===== src/rtl/iir_mon_pkg.sv =====
// Shared definitions for the IIR response monitor family.
//
// Contents:
//   mon_state_t   - run-control states (idle, settle, measure, done)
//   Q20_ONE       - 1.0 in signed Q20
//   Q20_PASS_MIN  - 0.9 in Q20, default passband threshold
//   Q20_STOP_MAX  - 0.1 in Q20, default stopband threshold
//   SAMPLE_WIDTH  - default filter sample width
package iir_mon_pkg;

  // Run-control states. The ST_ prefix keeps these names distinct from the
  // monitor's SETTLE parameter, which shares the plain name.
  typedef enum logic [1:0] {
    ST_IDLE,
    ST_SETTLE,
    ST_MEASURE,
    ST_DONE
  } mon_state_t;

  localparam int Q20_ONE      = 1048576;
  localparam int Q20_PASS_MIN = 943718;
  localparam int Q20_STOP_MAX = 104858;
  localparam int SAMPLE_WIDTH = 32;

endpackage


===== src/rtl/iir_abs_sat.sv =====
// Combinational saturating absolute value of a signed two's complement word.
//
// Ports:
//   i_value - signed input sample (WIDTH bits)
//   o_abs   - unsigned |i_value|; the most negative input saturates to the
//             largest positive value instead of wrapping back to itself
module iir_abs_sat #(
  parameter int WIDTH = 32
) (
  input  logic [WIDTH-1:0] i_value,
  output logic [WIDTH-1:0] o_abs
);

  localparam logic [WIDTH-1:0] LP_MOST_NEG = {1'b1, {(WIDTH-1){1'b0}}};
  localparam logic [WIDTH-1:0] LP_MAX_POS  = {1'b0, {(WIDTH-1){1'b1}}};

  // Negating the most negative value would overflow, so it is clamped.
  always_comb begin
    if (i_value == LP_MOST_NEG) begin
      o_abs = LP_MAX_POS;
    end else if (i_value[WIDTH-1]) begin
      o_abs = (~i_value) + 1'b1;
    end else begin
      o_abs = i_value;
    end
  end

endmodule


===== src/rtl/iir_response_monitor.sv =====
// Steady-state amplitude monitor for the output of pipelined_iir.
// After discarding SETTLE valid samples (filter transient) it measures the
// peak |y| of NUM_WIN consecutive windows of WINDOW valid samples each and
// gives a passband / stopband verdict from the smallest / largest window peak.
//
// Ports:
//   clk       - system clock, rising edge
//   reset     - asynchronous active-high reset
//   start     - begin a run (only honoured in idle)
//   y_in      - signed filter output sample
//   y_valid   - y_in carries a sample this cycle
//   busy      - run in progress (settling or measuring)
//   done      - one-cycle pulse when a run completes
//   peak      - peak |y| of the most recently completed window
//   min_peak  - smallest window peak of the current run
//   max_peak  - largest window peak of the current run
//   win_count - windows completed in the current run
//   passband  - every window peak >= PASS_MIN (valid from done until next start)
//   stopband  - every window peak <= STOP_MAX (same validity as passband)
module iir_response_monitor
  import iir_mon_pkg::*;
#(
  parameter int WIDTH    = SAMPLE_WIDTH,
  parameter int SETTLE   = 96,
  parameter int WINDOW   = 24,
  parameter int NUM_WIN  = 4,
  parameter int PASS_MIN = Q20_PASS_MIN,
  parameter int STOP_MAX = Q20_STOP_MAX
) (
  input  logic             clk,
  input  logic             reset,
  input  logic             start,
  input  logic [WIDTH-1:0] y_in,
  input  logic             y_valid,
  output logic             busy,
  output logic             done,
  output logic [WIDTH-1:0] peak,
  output logic [WIDTH-1:0] min_peak,
  output logic [WIDTH-1:0] max_peak,
  output logic [7:0]       win_count,
  output logic             passband,
  output logic             stopband
);

  localparam logic [31:0]      LP_SETTLE      = 32'(SETTLE);
  localparam logic [31:0]      LP_WIN_LAST    = 32'(WINDOW - 1);
  localparam logic [7:0]       LP_NUMWIN_LAST = 8'(NUM_WIN - 1);
  localparam logic [WIDTH-1:0] LP_PASS        = WIDTH'(PASS_MIN);
  localparam logic [WIDTH-1:0] LP_STOP        = WIDTH'(STOP_MAX);
  localparam logic [WIDTH-1:0] LP_MIN_INIT    = {1'b0, {(WIDTH-1){1'b1}}};

  mon_state_t       r_state;
  logic [31:0]      r_settleCnt;
  logic [31:0]      r_sampCnt;
  logic [WIDTH-1:0] r_acc;
  logic [WIDTH-1:0] r_peak;
  logic [WIDTH-1:0] r_minTrk;
  logic [WIDTH-1:0] r_minPeak;
  logic [WIDTH-1:0] r_max;
  logic [7:0]       r_winCount;
  logic             r_busy;
  logic             r_done;
  logic             r_pass;
  logic             r_stop;

  logic [WIDTH-1:0] w_absY;
  logic [WIDTH-1:0] w_winPeak;
  logic [WIDTH-1:0] w_newMin;
  logic [WIDTH-1:0] w_newMax;
  logic             w_lastInWin;
  logic             w_lastWin;

  iir_abs_sat #(
    .WIDTH(WIDTH)
  ) u_abs (
    .i_value(y_in),
    .o_abs  (w_absY)
  );

  // The window peak folds in the current sample so the window-end edge can
  // publish it without an extra cycle; min/max/verdicts build on that value.
  assign w_winPeak   = (w_absY > r_acc) ? w_absY : r_acc;
  assign w_newMin    = (w_winPeak < r_minTrk) ? w_winPeak : r_minTrk;
  assign w_newMax    = (w_winPeak > r_max) ? w_winPeak : r_max;
  assign w_lastInWin = (r_sampCnt == LP_WIN_LAST);
  assign w_lastWin   = (r_winCount == LP_NUMWIN_LAST);

  // Run control and measurement. Every state change requires a valid sample
  // except the start and done transitions, so y_valid gaps only stretch time.
  always_ff @(posedge clk or posedge reset) begin
    if (reset) begin
      r_state     <= ST_IDLE;
      r_settleCnt <= '0;
      r_sampCnt   <= '0;
      r_acc       <= '0;
      r_peak      <= '0;
      r_minTrk    <= LP_MIN_INIT;
      r_minPeak   <= '0;
      r_max       <= '0;
      r_winCount  <= '0;
      r_busy      <= 1'b0;
      r_done      <= 1'b0;
      r_pass      <= 1'b0;
      r_stop      <= 1'b0;
    end else begin
      case (r_state)
        ST_IDLE: begin
          if (start) begin
            r_winCount  <= '0;
            r_max       <= '0;
            r_minTrk    <= LP_MIN_INIT;
            r_minPeak   <= '0;
            r_pass      <= 1'b0;
            r_stop      <= 1'b0;
            r_settleCnt <= LP_SETTLE;
            r_acc       <= '0;
            r_sampCnt   <= '0;
            r_busy      <= 1'b1;
            if (SETTLE == 0) begin
              r_state <= ST_MEASURE;
            end else begin
              r_state <= ST_SETTLE;
            end
          end
        end
        ST_SETTLE: begin
          if (y_valid) begin
            r_settleCnt <= r_settleCnt - 32'd1;
            if (r_settleCnt == 32'd1) begin
              r_state <= ST_MEASURE;
            end
          end
        end
        ST_MEASURE: begin
          if (y_valid) begin
            if (w_lastInWin) begin
              r_peak     <= w_winPeak;
              r_minTrk   <= w_newMin;
              r_minPeak  <= w_newMin;
              r_max      <= w_newMax;
              r_winCount <= r_winCount + 8'd1;
              r_acc      <= '0;
              r_sampCnt  <= '0;
              if (w_lastWin) begin
                r_pass  <= (w_newMin >= LP_PASS);
                r_stop  <= (w_newMax <= LP_STOP);
                r_done  <= 1'b1;
                r_busy  <= 1'b0;
                r_state <= ST_DONE;
              end
            end else begin
              r_acc     <= w_winPeak;
              r_sampCnt <= r_sampCnt + 32'd1;
            end
          end
        end
        ST_DONE: begin
          r_done  <= 1'b0;
          r_state <= ST_IDLE;
        end
        default: begin
          r_state <= ST_IDLE;
        end
      endcase
    end
  end

  assign busy      = r_busy;
  assign done      = r_done;
  assign peak      = r_peak;
  assign min_peak  = r_minPeak;
  assign max_peak  = r_max;
  assign win_count = r_winCount;
  assign passband  = r_pass;
  assign stopband  = r_stop;

endmodule


===== config.mk =====
export PLATFORM = ihp-sg13g2
export DESIGN_NAME = iir_response_monitor
export DESIGN_NICKNAME = d
export VERILOG_FILES = /design/src/rtl/iir_mon_pkg.sv /design/src/rtl/iir_abs_sat.sv /design/src/rtl/iir_response_monitor.sv
export SDC_FILE = /design/constraint.sdc
export NUM_CORES = 1
export LEC_CHECK = 0
export ABC_AREA = 1
export BUFFER_PORTS_ARGS = -buffer_cell sg13g2_buf_1
export CAP_MARGIN = 20
export CELL_PAD_IN_SITES_DETAIL_PLACEMENT = 1
export CELL_PAD_IN_SITES_GLOBAL_PLACEMENT = 1
export CORE_MARGIN = 20
export CORE_UTILIZATION = 47
export DETAILED_ROUTE_END_ITERATION = 8
export GPL_ROUTABILITY_DRIVEN = 0
export HOLD_SLACK_MARGIN = 0.06
export PLACE_DENSITY = 0.83
export SLEW_MARGIN = 15
export SYNTH_ARGS = -nofsm -noshare
export SYNTH_HDL_FRONTEND = slang
export SYNTH_SLANG_ARGS = --single-unit

===== constraint.sdc =====
create_clock -name clk -period 5.3 [get_ports clk]
set_input_delay 0.53 -clock clk [delete_from_list [all_inputs] [get_ports clk]]
set_output_delay 0.53 -clock clk [all_outputs]
set_load 0.03 [all_outputs]

Word-level counts from Yosys, hierarchy flattened
Index checks and enable logic that the tools add are counted.
{ "word_totals": {"register_bits": 238, "output_inout_bits": 108} }
{ "op_classes": {"n_addsub": 4, "n_lt_le_gt_ge": 5, "eq_ne": 13, "n_mux": 52, "bitwise": 1, "reduce_logical": 11} }
{ "ops": {"columns": ["cell", "n"], "rows": [
  ["32-bit two-way mux", 17],
  ["32-bit case mux with 2 select lines", 6],
  ["32-bit by 1-bit adder with 32-bit output, second input constant", 2],
  ["32-bit > comparator", 2],
  ["32-bit by 1-bit == test with 1-bit output, second input constant", 1],
  ["32-bit == test, second input constant", 1],
  ["32-bit by 5-bit == test with 1-bit output, second input constant", 1],
  ["32-bit by 20-bit greater-or-equal comparator with 1-bit output, second input constant", 1],
  ["32-bit by 17-bit <= comparator with 1-bit output, second input constant", 1],
  ["32-bit less-than comparator", 1],
  ["32-bit NOT", 1],
  ["32-bit by 1-bit subtractor with 32-bit output, second input constant", 1],
  ["8-bit two-way mux", 3],
  ["8-bit case mux with 2 select lines", 1],
  ["1-bit two-way mux", 14],
  ["2-bit two-way mux", 6],
  ["2-bit inequality test, second input constant", 6],
  ["3-bit AND reduction", 3],
  ["8-bit by 1-bit adder with 8-bit output, second input constant", 1],
  ["8-bit by 2-bit == test with 1-bit output, second input constant", 1],
  ["1-bit case mux with 2 select lines", 4],
  ["2-bit case mux with 4 select lines", 1],
  ["4-bit AND reduction", 2],
  ["6-bit AND reduction", 1],
  ["5 further kinds", 8]
]} }

Longest topological paths before layout
Gate-level depths: netlist of the first run.
{ "depth": {"depth_word": 13, "mapped_depth": 57} }

By module
From an unflattened synthesis of the first run, not the netlist that was laid out.
{ "hier_totals": {"hier_cells": 1922, "area_unflattened_um2": 25839.0} }
{ "by_module_without_submodules": {"columns": ["module", "instances", "cells_each", "area_per_inst_um2", "seq_area_each_um2"], "rows": [
  ["iir_response_monitor", 1, 1768, 24376.6, 11610.3],
  ["iir_abs_sat", 1, 154, 1462.4, 0.0]
]} }

Worst setup path before layout of the first run
Ideal clock, no wire load.
{ "synth_path": {"path_kind": "input port to flip-flop", "from": "input y_in[0]", "to": "register r_stop (netlist: stopband)", "arrival_ps": 4407, "t_required_ps": 5183, "setup_slack_ps": 775, "path_stages": 42, "path_buffers": 11, "cell_sequence": "nor2_2 -> nand4_1 -> nor3_2 -> nand4_1 -> nor3_2 -> nand3_1 -> nor3_2 -> nand3_1 -> buf_4 -> buf_8 -> buf_16 -> nand3_1 -> nand3_1 -> nor3_2 -> nor2b_1 -> and2_2 -> nand2_2 -> nand2_2 -> [... 6 more ...] -> inv_2 -> a22oi_1 -> inv_1 -> nor4_2 -> nor2b_2 -> and3_2 -> nand4_1 -> nand2_2 -> buf_8 -> buf_8 -> buf_16 -> buf_8 -> o21ai_1 -> nor4_2 -> nand3b_1 -> nor3_2 -> nand2_1 -> nand2_1"} }
{ "synth_between": {"elab_chain_cells": 13, "word_cells_on_any_way": 14, "cone_classes": "add/sub (1); order compare (3); eq/ne (1); mux (8); bitwise (1)"} }
{ "synth_lines": {"columns": ["item", "line", "source"], "rows": [
  ["start: declaration", "iir_response_monitor.sv:33", "input logic [WIDTH-1:0] y_in,"],
  ["32-bit NOT", "iir_abs_sat.sv:22", "o_abs = (~i_value) + 1'b1;"],
  ["32-bit by 1-bit adder with 32-bit output", "iir_abs_sat.sv:22", null],
  ["32-bit two-way mux", "iir_abs_sat.sv:21", "end else if (i_value[WIDTH-1]) begin"],
  ["32-bit two-way mux *", "iir_abs_sat.sv:19", "if (i_value == LP_MOST_NEG) begin"],
  ["32-bit > comparator", "iir_response_monitor.sv:82", "assign w_winPeak = (w_absY > r_acc) ? w_absY : r_acc;"],
  ["32-bit two-way mux *", "iir_response_monitor.sv:82", null],
  ["32-bit > comparator", "iir_response_monitor.sv:84", "assign w_newMax = (w_winPeak > r_max) ? w_winPeak : r_max;"],
  ["32-bit two-way mux *", "iir_response_monitor.sv:84", null],
  ["32-bit by 17-bit <= comparator with 1-bit output *", "iir_response_monitor.sv:146", "r_stop <= (w_newMax <= LP_STOP);"],
  ["1-bit two-way mux *", "iir_response_monitor.sv:144", "if (w_lastWin) begin"],
  ["1-bit two-way mux *", "iir_response_monitor.sv:136", "if (w_lastInWin) begin"],
  ["1-bit two-way mux *", "iir_response_monitor.sv:135", "if (y_valid) begin"],
  ["1-bit case mux with 2 select lines *", "iir_response_monitor.sv:106", "case (r_state)"],
  ["end signal: assignment", "iir_response_monitor.sv:146", null],
  ["end: declaration", "iir_response_monitor.sv:64", "logic r_stop;"]
]} }
Every way passes the cells marked *; elsewhere a longest branch is shown, timed or not. The select of a mux whose other input is x is not followed.
A chain may end at the register's enable or synchronous reset.

Final worst setup path of the first run
Same ends and word-level chain as after synthesis.

==> flow_summary.ini, run 1 <==
[run_status]
status = finished, final reports clean

[layout]
seq_area_um2 = 11600
fillers = 4123
syn2layout_area_growth_pct = 13.2
fin_nets = 2385
num_antenna_cells = 0
multiInputGateArea_um2 = 12100
layout.cells.non_filler = 2350
drive_above_1_share = 0.0766

[worst_hold_path]
min_path_type = reg2reg

[routing]
antenna_left = 0
wire_per_inst_um = 29.0
wirelength_um = 68300
first_iter_violations = 776
vias = 14700
vias_per_cell = 6.26
drcViolationCount = 0
dr.pass1.iters = 4

[sta]
finalMaxSlewViolations = 0
max_freq_mhz = 193
drv_fanout = 0
setup_viol = 0
finalCriticalPeriod_ns = 5.19
hold_viol = 0
period_share = 0.980
clock-skew-final_ns = 0.00566
worst_pin_slew_ns = 0.738
maxSlewHeadroom = 0.706

[clock_network]
clock-sinks = 237
insertion_delay_ns = 0.30
cts_made_buffers = 39
tritoncts = built
htree_levels = 3
cts_buffer_depth = 3
cts-root-buf = buf_8
clk_pin_slew_ns = 0.03

[die]
fp.dieW_um = 278
initial_core_util = 0.478
rows = 62
nWellTaps = 0
coreArea_um2 = 55800
die_h_um = 278
pin_count = 144
die-area_um2 = 77500

[worst_setup_path]
cp_slowest_stage_delay_ns = 0.21
cp.arrival_ns = 5.37
critPathKind = in2reg
critPathBufInv = 22
cp_data_required_time_ns = 5.48
crit_fanout = 8
worst_setup_path_end_kind = register
start_kind = primary input
cp_top_family = simple AND/OR/NAND/NOR gates
crit_path_frequent_cell = buf_1
cpMaxStageDelayCell = nand4_1

[power]
powerDensity_nw_per_um2 = 290
pwr-share-seq = 0.400
switchingPower_mw = 3.27
power_mw = 8.77
p_clk_frac = 0.179
p_leak_nw = 1480
sw_frac_of_total = 0.373
power_frac_comb = 0.421
p_int_mw = 5.50
power.ir.vdd_worst_mv = 6.89

[yosys]
ys_seq_area_frac = 0.435
yosysWarnings = 1
synth.avg_cell_area_um2 = 13.3
syn_nets = 2040
synthesis.area_um2 = 26700
ys_ff_latch = 237
synth.distinct_cells = 36
netlist_instances = 2004

[placed_design]
io_buffers = 143
hpwl_um = 53500
place_inst = 2213

[global_routing]
grt_pass1_wl_um = 101000
grt.total_usage = 0.109
grt_overflow = 0
grt_max_degree = 9
antenna_found_initial = 0
grt_pass1_vias = 14400

[job]
drv_cap = 0
[stage by stage]
step	TNS [ns]	area, um^2	utilization	hold slack, ns	setup WS, ns
2_1_floorplan	0	26700	-	0.259	0.554
3_3_place_gp	0	27500	0.493	0.271	0.119
3_5_place_dp	-0.339	27500	0.493	0.280	-0.185
4_1_cts	0	29200	0.524	0.286	0.108
5_1_grt	-0.672	30200	0.542	0.304	-0.254
6_report	0	30200	0.542	0.286	0.108
[timing repair]
item	in CTS	in global routing
gates resized for setup	0	57
setup buffers	0	97
endpoints found under the setup margin	0	37
hold buffers	0	0
[cells in the final DEF (no fill, tap or decap), types with 25 or more instances in the layout]
master      n
nand3_1    64
nand2_1   415
o21ai_1   275
inv_1     252
a22oi_1    27
buf_16     32
buf_2      25
nand2b_1   25
nor3_1     35
a21oi_1   116
buf_1     376
nor2_1    227
nand2_2    33
dfrbpq_1  237
[cells by family (layout without fill, tap and decap cells)]
logic type / after synthesis / after routing / share of synthesized area
AND/OR/NAND/NOR: 909 / 909 / 0.276
AO/OA/AOI/OAI: 437 / 437 / 0.153
buffers and inverters: 386 / 732 / 0.117
flip-flops: 237 / 237 / 0.435
XOR/XNOR: 34 / 34 / 0.0185
multiplexers: 1 / 1 / 0.000680
[Yosys cell counts]
master,count,area share
nor2_2,4,0.0016
a22oi_1,27,0.011
nand2_1,427,0.12
and3_2,1,0.00048
and3_1,1,0.00048
dfrbpq_1,237,0.43
inv_4,9,0.0037
xnor2_1,23,0.013
a21oi_2,9,0.0049
nor4_2,3,0.0024
nor4_1,24,0.0098
nor2_1,231,0.063
a21oi_1,120,0.041
o21ai_1,275,0.093
nand3_1,64,0.022
nand2b_1,25,0.0085
buf_16,10,0.017
nand3b_1,11,0.0052
nor2b_1,11,0.0037
buf_1,62,0.017
nor2b_2,4,0.0019
buf_2,8,0.0027
nand4_1,23,0.0094
nand2_2,21,0.0086
nor3_2,9,0.0055
and2_1,11,0.0037
or4_1,1,0.00054
inv_1,253,0.052
a21o_1,6,0.0029
inv_2,10,0.0027
mux2_1,1,0.00068
nor3_1,37,0.013
and2_2,1,0.00041
buf_4,21,0.011
xor2_1,11,0.0060
buf_8,13,0.011
[flip-flops by register name, indices dropped and copies added, names as in the netlist, 2 cells and up]
| register | count |
|---|---|
| min_peak | 31 |
| r_settleCnt | 32 |
| r_acc | 32 |
| r_sampCnt | 32 |
| r_state | 2 |
| r_minTrk | 32 |
| win_count | 8 |
| peak | 32 |
| max_peak | 32 |
[metal layers]
metal | share of wire | vias to the layer above | wire length (um) | global-route usage
Metal4 | 0.039 | 3 | 2680 | 0.000724
Metal5 | 0.0010 | - | 69 | 0.000400
Metal2 | 0.58 | 7022 | 39300 | 0.300
Metal1 | - | 7312 | - | -
Metal3 | 0.38 | 385 | 26200 | 0.153
[power groups by stage]
stage               clock [mW]  sequential (mW)  combinational [mW]
finish                    1.57             3.51                3.69
global route              1.63             3.56                4.05
CTS                       1.57             3.51                3.30
detailed placement           0             3.53                3.28
global placement             0             3.51                3.17
floorplan                    0             3.72                2.33
[worst paths after layout]
kind                       slack [ns]             from         endpoint  cells past startpoint
setup / recovery                 0.11          y_in[0]         stopband                     57
hold reg to reg                  0.29  r_settleCnt[31]  r_settleCnt[31]                      1
min in group asynchronous        0.70            reset      min_peak[8]                      2
hold / removal                   0.29  r_settleCnt[31]  r_settleCnt[31]                      1
setup reg to reg                 0.91     r_sampCnt[4]    r_sampCnt[31]                     45
max in group asynchronous        3.29            reset             busy                      7
[cell type report]
| type | instances | share of cell area |
|---|---|---|
| sequential | 237 | 0.384 |
| timing repair buffer | 418 | 0.110 |
| multi-input combinational | 1381 | 0.399 |
| inverter | 272 | 0.0513 |
| clock buffer | 42 | 0.0558 |
(Power assumes the default switching activity.)
==> run 2, diff against run 1 <==
BUFFER_PORTS_ARGS = -buffer_cell sg13g2_buf_2   (was -buffer_cell sg13g2_buf_1)
==> flow_summary.ini, run 2 (synthesized netlist as in run 1, its figures left out) <==
[clock_network]
htree_levels = 3
tritoncts = built
cts-root-buf = buf_8
clock-sinks = 237
insertion_delay_ns = 0.30
cts_made_buffers = 39
cts_buffer_depth = 3
clk_pin_slew_ns = 0.03

[routing]
antenna_left = 0
dr.pass1.iters = 5
wirelength_um = 68900
vias = 14700
first_iter_violations = 787
vias_per_cell = 6.31
drcViolationCount = 0
wire_per_inst_um = 29.6

[run_status]
status = finished, final reports clean

[layout]
final_cell_mix = nand2_1 (413), o21ai_1 (275), inv_1 (250)
drive_above_1_share = 0.145
fin_util = 0.547
final_common_cell = nand2_1
fin_nets = 2360
num_antenna_cells = 0
fillers = 4034
seq_area_um2 = 11600
syn2layout_area_growth_pct = 14.4
multiInputGateArea_um2 = 12100
layout.cells.non_filler = 2325

[worst_setup_path]
worstSetupStartpoint = y_in[1]
cp_data_required_time_ns = 5.48
worst_setup_path_end_kind = register
cp_slowest_stage_delay_ns = 0.23
r2r_cells = 45
r2r-end = r_sampCnt[31]
critPathKind = in2reg
reg2reg_slack_ns = 0.79
start_kind = primary input
crit_fanout = 8
regToRegStartpoint = r_sampCnt[4]
cpMaxStageDelayCell = nor4_2
cp.arrival_ns = 5.30
crit_path_frequent_cell = nand2_2

[die]
initial_core_util = 0.478
rows = 62
die-area_um2 = 77500
coreArea_um2 = 55800
fp.dieW_um = 278
die_h_um = 278
pin_count = 144
nWellTaps = 0

[power]
power.ir.vdd_worst_mv = 7.21
p_leak_nw = 1490
power_mw = 8.89
powerDensity_nw_per_um2 = 291

[global_routing]
grt.total_usage = 0.112
grt_pass1_vias = 14500
grt_max_degree = 9
antenna_found_initial = 0
grt_overflow = 0
grt_pass1_wl_um = 103000

[placed_design]
hpwl_um = 54400
io_buffers = 143
place_inst = 2222

[sta]
setup_viol = 0
finalMaxSlewViolations = 0
drv_fanout = 0
clock-skew-final_ns = 0.0133
period_share = 0.967
max_freq_mhz = 195
maxSlewHeadroom = 0.795
hold_viol = 0
worst_pin_slew_ns = 0.514
finalCriticalPeriod_ns = 5.13

[worst_hold_path]
min-delay-start = r_settleCnt[21]
min_path_cells = 1
min_path_type = reg2reg
whs_endpoint = r_settleCnt[21]

[job]
drv_cap = 0
run 2: changes by cell type in the layout (fill, tap and decap cells not counted), sizes merged:
| cell | previous run | this run |
|---|---|---|
| buf | 460 | 435 |
run 2: cell type report:
type                            instances  share of cell area
Multi-Input combinational cell       1381               0.396
Timing Repair Buffer                  393               0.118
Clock buffer                           42              0.0553
Sequential cell                       237               0.380
Inverter                              272              0.0509
run 2: worst max path at each step:
stage / endpoint / slack, ns / cells past startpoint
2_1_floorplan: busy / 0.55 / 1
3_3_place_gp: passband / -0.07 / 38
3_5_place_dp: passband / -0.25 / 46
4_1_cts: passband / 0.02 / 46
5_1_grt: stopband / -0.21 / 45
6_report: passband / 0.17 / 47
run 2: stage by stage:
| stage | worst slack, ns | hold slack, ns | TNS, ns | cell area, um^2 |
|---|---|---|---|---|
| after CTS | 0.0154 | 0.285 | 0 | 29600 |
| after floorplan | 0.554 | 0.259 | 0 | 26700 |
| after global placement | -0.0706 | 0.270 | -0.0706 | 27900 |
| after detailed placement | -0.249 | 0.279 | -0.478 | 27900 |
| final | 0.173 | 0.286 | 0 | 30500 |
| after global routing | -0.205 | 0.301 | -0.395 | 30500 |
run 2: worst max-delay path, delay by kind of cell:
| family | cells | cell delay (ns) |
|---|---|---|
| AOI/OAI and AO/OA | 3 | 0.29 |
| buffers and inverters | 12 | 1.20 |
| and+or+nand+nor | 32 | 3.26 |
run 2: routing by layer:
metal | vias to the layer above | wire length [um] | global-route usage
Metal3 | 379 | 27300 | 0.160
Metal5 | - | 19 | 0
Metal2 | 7003 | 38500 | 0.300
Metal4 | 6 | 3030 | 0.00451
Metal1 | 7275 | - | -
run 2: timing repair:
action	in CTS	in global routing
setup buffers	0	62
endpoints found under the setup margin	1	49
resized for setup	1	78
hold buffers	0	0
pin swaps	0	55
run 2: report_power, final:
| group | total (mW) | internal, mW | switching [mW] |
|---|---|---|---|
| Clock | 1.56 | 1.01 | 0.549 |
| Combinational | 3.82 | 1.37 | 2.45 |
| Sequential | 3.50 | 3.21 | 0.286 |
==> run 3, diff against run 2 <==
CORE_UTILIZATION = 38   (was 47)
CTS_BUF_LIST = sg13g2_buf_8   (was not set)
PLACE_DENSITY = 0.69   (was 0.83)
==> flow_summary.ini, run 3 (synthesized netlist as in run 1, its figures left out) <==
[run_status]
status = finished, final reports clean

[sta]
fin_ws_ns = 0.289
worst_pin_slew_ns = 0.470
finalMaxSlewViolations = 0
hold_viol = 0
clock-skew-final_ns = 0.0157
drv_fanout = 0
max_freq_mhz = 200
maxSlewHeadroom = 0.812
fin_hold_ws_ns = 0.287
finalCriticalPeriod_ns = 5.01
period_share = 0.946
setup_viol = 0

[layout]
fin_nets = 2420
final_cell_mix = nand2_1 (398), o21ai_1 (275), buf_1 (255)
final_common_cell = nand2_1
syn2layout_area_growth_pct = 13.8
fillers = 5128
seq_area_um2 = 11600
multiInputGateArea_um2 = 12200
drive_above_1_share = 0.156
num_antenna_cells = 0

[routing]
wl_metal4_um = 1530
antenna_left = 0
wl_metal2_um = 39700
wirelength_um = 68500
wl_metal3_um = 27200
vias = 14300
drcViolationCount = 0
wire_per_inst_um = 28.7
dr.pass1.iters = 4
vias_per_cell = 6.01
first_iter_violations = 620

[power]
pwr-share-seq = 0.411
p_clk_frac = 0.125
p_leak_nw = 2310
p_int_mw = 5.26
switchingPower_mw = 3.25
power.ir.vdd_worst_mv = 7.02
powerDensity_nw_per_um2 = 280
power_frac_comb = 0.464
sw_frac_of_total = 0.382

[worst_setup_path]
cp_slowest_stage_delay_ns = 0.16
regToRegStartpoint = r_sampCnt[0]
r2r_cells = 46
cp_data_required_time_ns = 5.47
r2r-end = r_sampCnt[31]
worst_setup_path_end_kind = register
crit_path_frequent_cell = buf_1
critPathKind = in2reg
cp.arrival_ns = 5.18
reg2reg_slack_ns = 1.10
crit_fanout = 7
cpMaxStageDelayCell = nand4_1
start_kind = primary input

[global_routing]
antenna_found_initial = 0
grt_pass1_vias = 14500
grt_pass1_wl_um = 102000
grt_max_degree = 9
grt.total_usage = 0.0921
grt_overflow = 0

[worst_hold_path]
min-delay-start = r_settleCnt[23]
whs_endpoint = r_settleCnt[23]
min_path_type = reg2reg
min_path_cells = 1

[clock_network]
htree_levels = 3
cts_buffer_depth = 3
insertion_delay_ns = 0.29
clk_pin_slew_ns = 0.03
cts_made_buffers = 40
clock-sinks = 237
tritoncts = built
cts-root-buf = buf_8

[placed_design]
hpwl_um = 54900
io_buffers = 143
place_ws_ns = -0.282

[die]
die-area_um2 = 93100
die_h_um = 305
rows = 69
pin_count = 144
initial_core_util = 0.387
fp.dieW_um = 305
nWellTaps = 0
coreArea_um2 = 69000

[job]
drv_cap = 0
run 3: cell types whose count changed in the layout (fill, tap and decap cells not counted), moves of 7 or more:
cell and delta:
buf_1 +52, buf_16 -32, buf_2 +8, buf_8 +28, nand2_1 -15, nand2_2 +15
nor2_1 -7, nor2_2 +7
run 3: worst max-delay path by stage:
| stage | startpoint | endpoint | slack (ns) | cells past startpoint |
|---|---|---|---|---|
| 2_1_floorplan | reset | busy | 0.55 | 1 |
| 3_3_place_gp | y_in[0] | stopband | -0.04 | 50 |
| 3_5_place_dp | y_in[0] | stopband | -0.28 | 50 |
| 4_1_cts | y_in[0] | stopband | 0.02 | 50 |
| 5_1_grt | y_in[0] | passband | -0.15 | 53 |
| 6_report | y_in[0] | passband | 0.29 | 55 |
run 3: per-stage QoR:
step / instances / util / power (mW) / TNS [ns] / area (um^2)
after CTS: 2297 / 0.423 / 8.16 / 0 / 29200
final: 2387 / 0.440 / 8.50 / 0 / 30400
after floorplan: 2004 / - / 6.05 / 0 / 26700
after global placement: 2252 / 0.408 / 7.01 / -0.0599 / 28100
after global routing: 2387 / 0.440 / 9.03 / -0.282 / 30400
after detailed placement: 2252 / 0.408 / 7.09 / -0.495 / 28100
run 3: worst max-delay path, delay by kind of cell:
kind / cells / cell delay [ns]
buffers and inverters: 21 / 1.68
xor gates and xnor gates: 1 / 0.12
AOI/OAI and AO/OA: 8 / 0.80
and+or+nand+nor: 25 / 2.01
run 3: area by class of cell:
cell class              count  area share
clock buffers              41      0.0318
clock inverters             4     0.00125
inverters                 272      0.0514
multi-input cells        1381       0.401
flip-flops and latches    237       0.382
repair buffers            452       0.132
run 3: per-layer routing:
layer	vias up	part of all wire	GRT usage
Metal5	-	0.000088	0
Metal4	2	0.022	0
Metal3	234	0.40	0.135
Metal2	6713	0.58	0.246
Metal1	7389	-	-
run 3: power by group through the flow:
| stage | logic [mW] | clock network (mW) | registers (mW) |
|---|---|---|---|
| 3_3_place_gp | 3.50 | 0 | 3.51 |
| 4_1_cts | 3.59 | 1.07 | 3.50 |
| 3_5_place_dp | 3.57 | 0 | 3.52 |
| 5_1_grt | 4.35 | 1.14 | 3.55 |
| 6_report | 3.95 | 1.06 | 3.49 |
| 2_1_floorplan | 2.33 | 0 | 3.72 |
run 3: timing repair:
item,CTS,global route
setup buffers,0,90
endpoints found under the setup margin,0,53
resized for setup,0,113
hold buffers,0,0
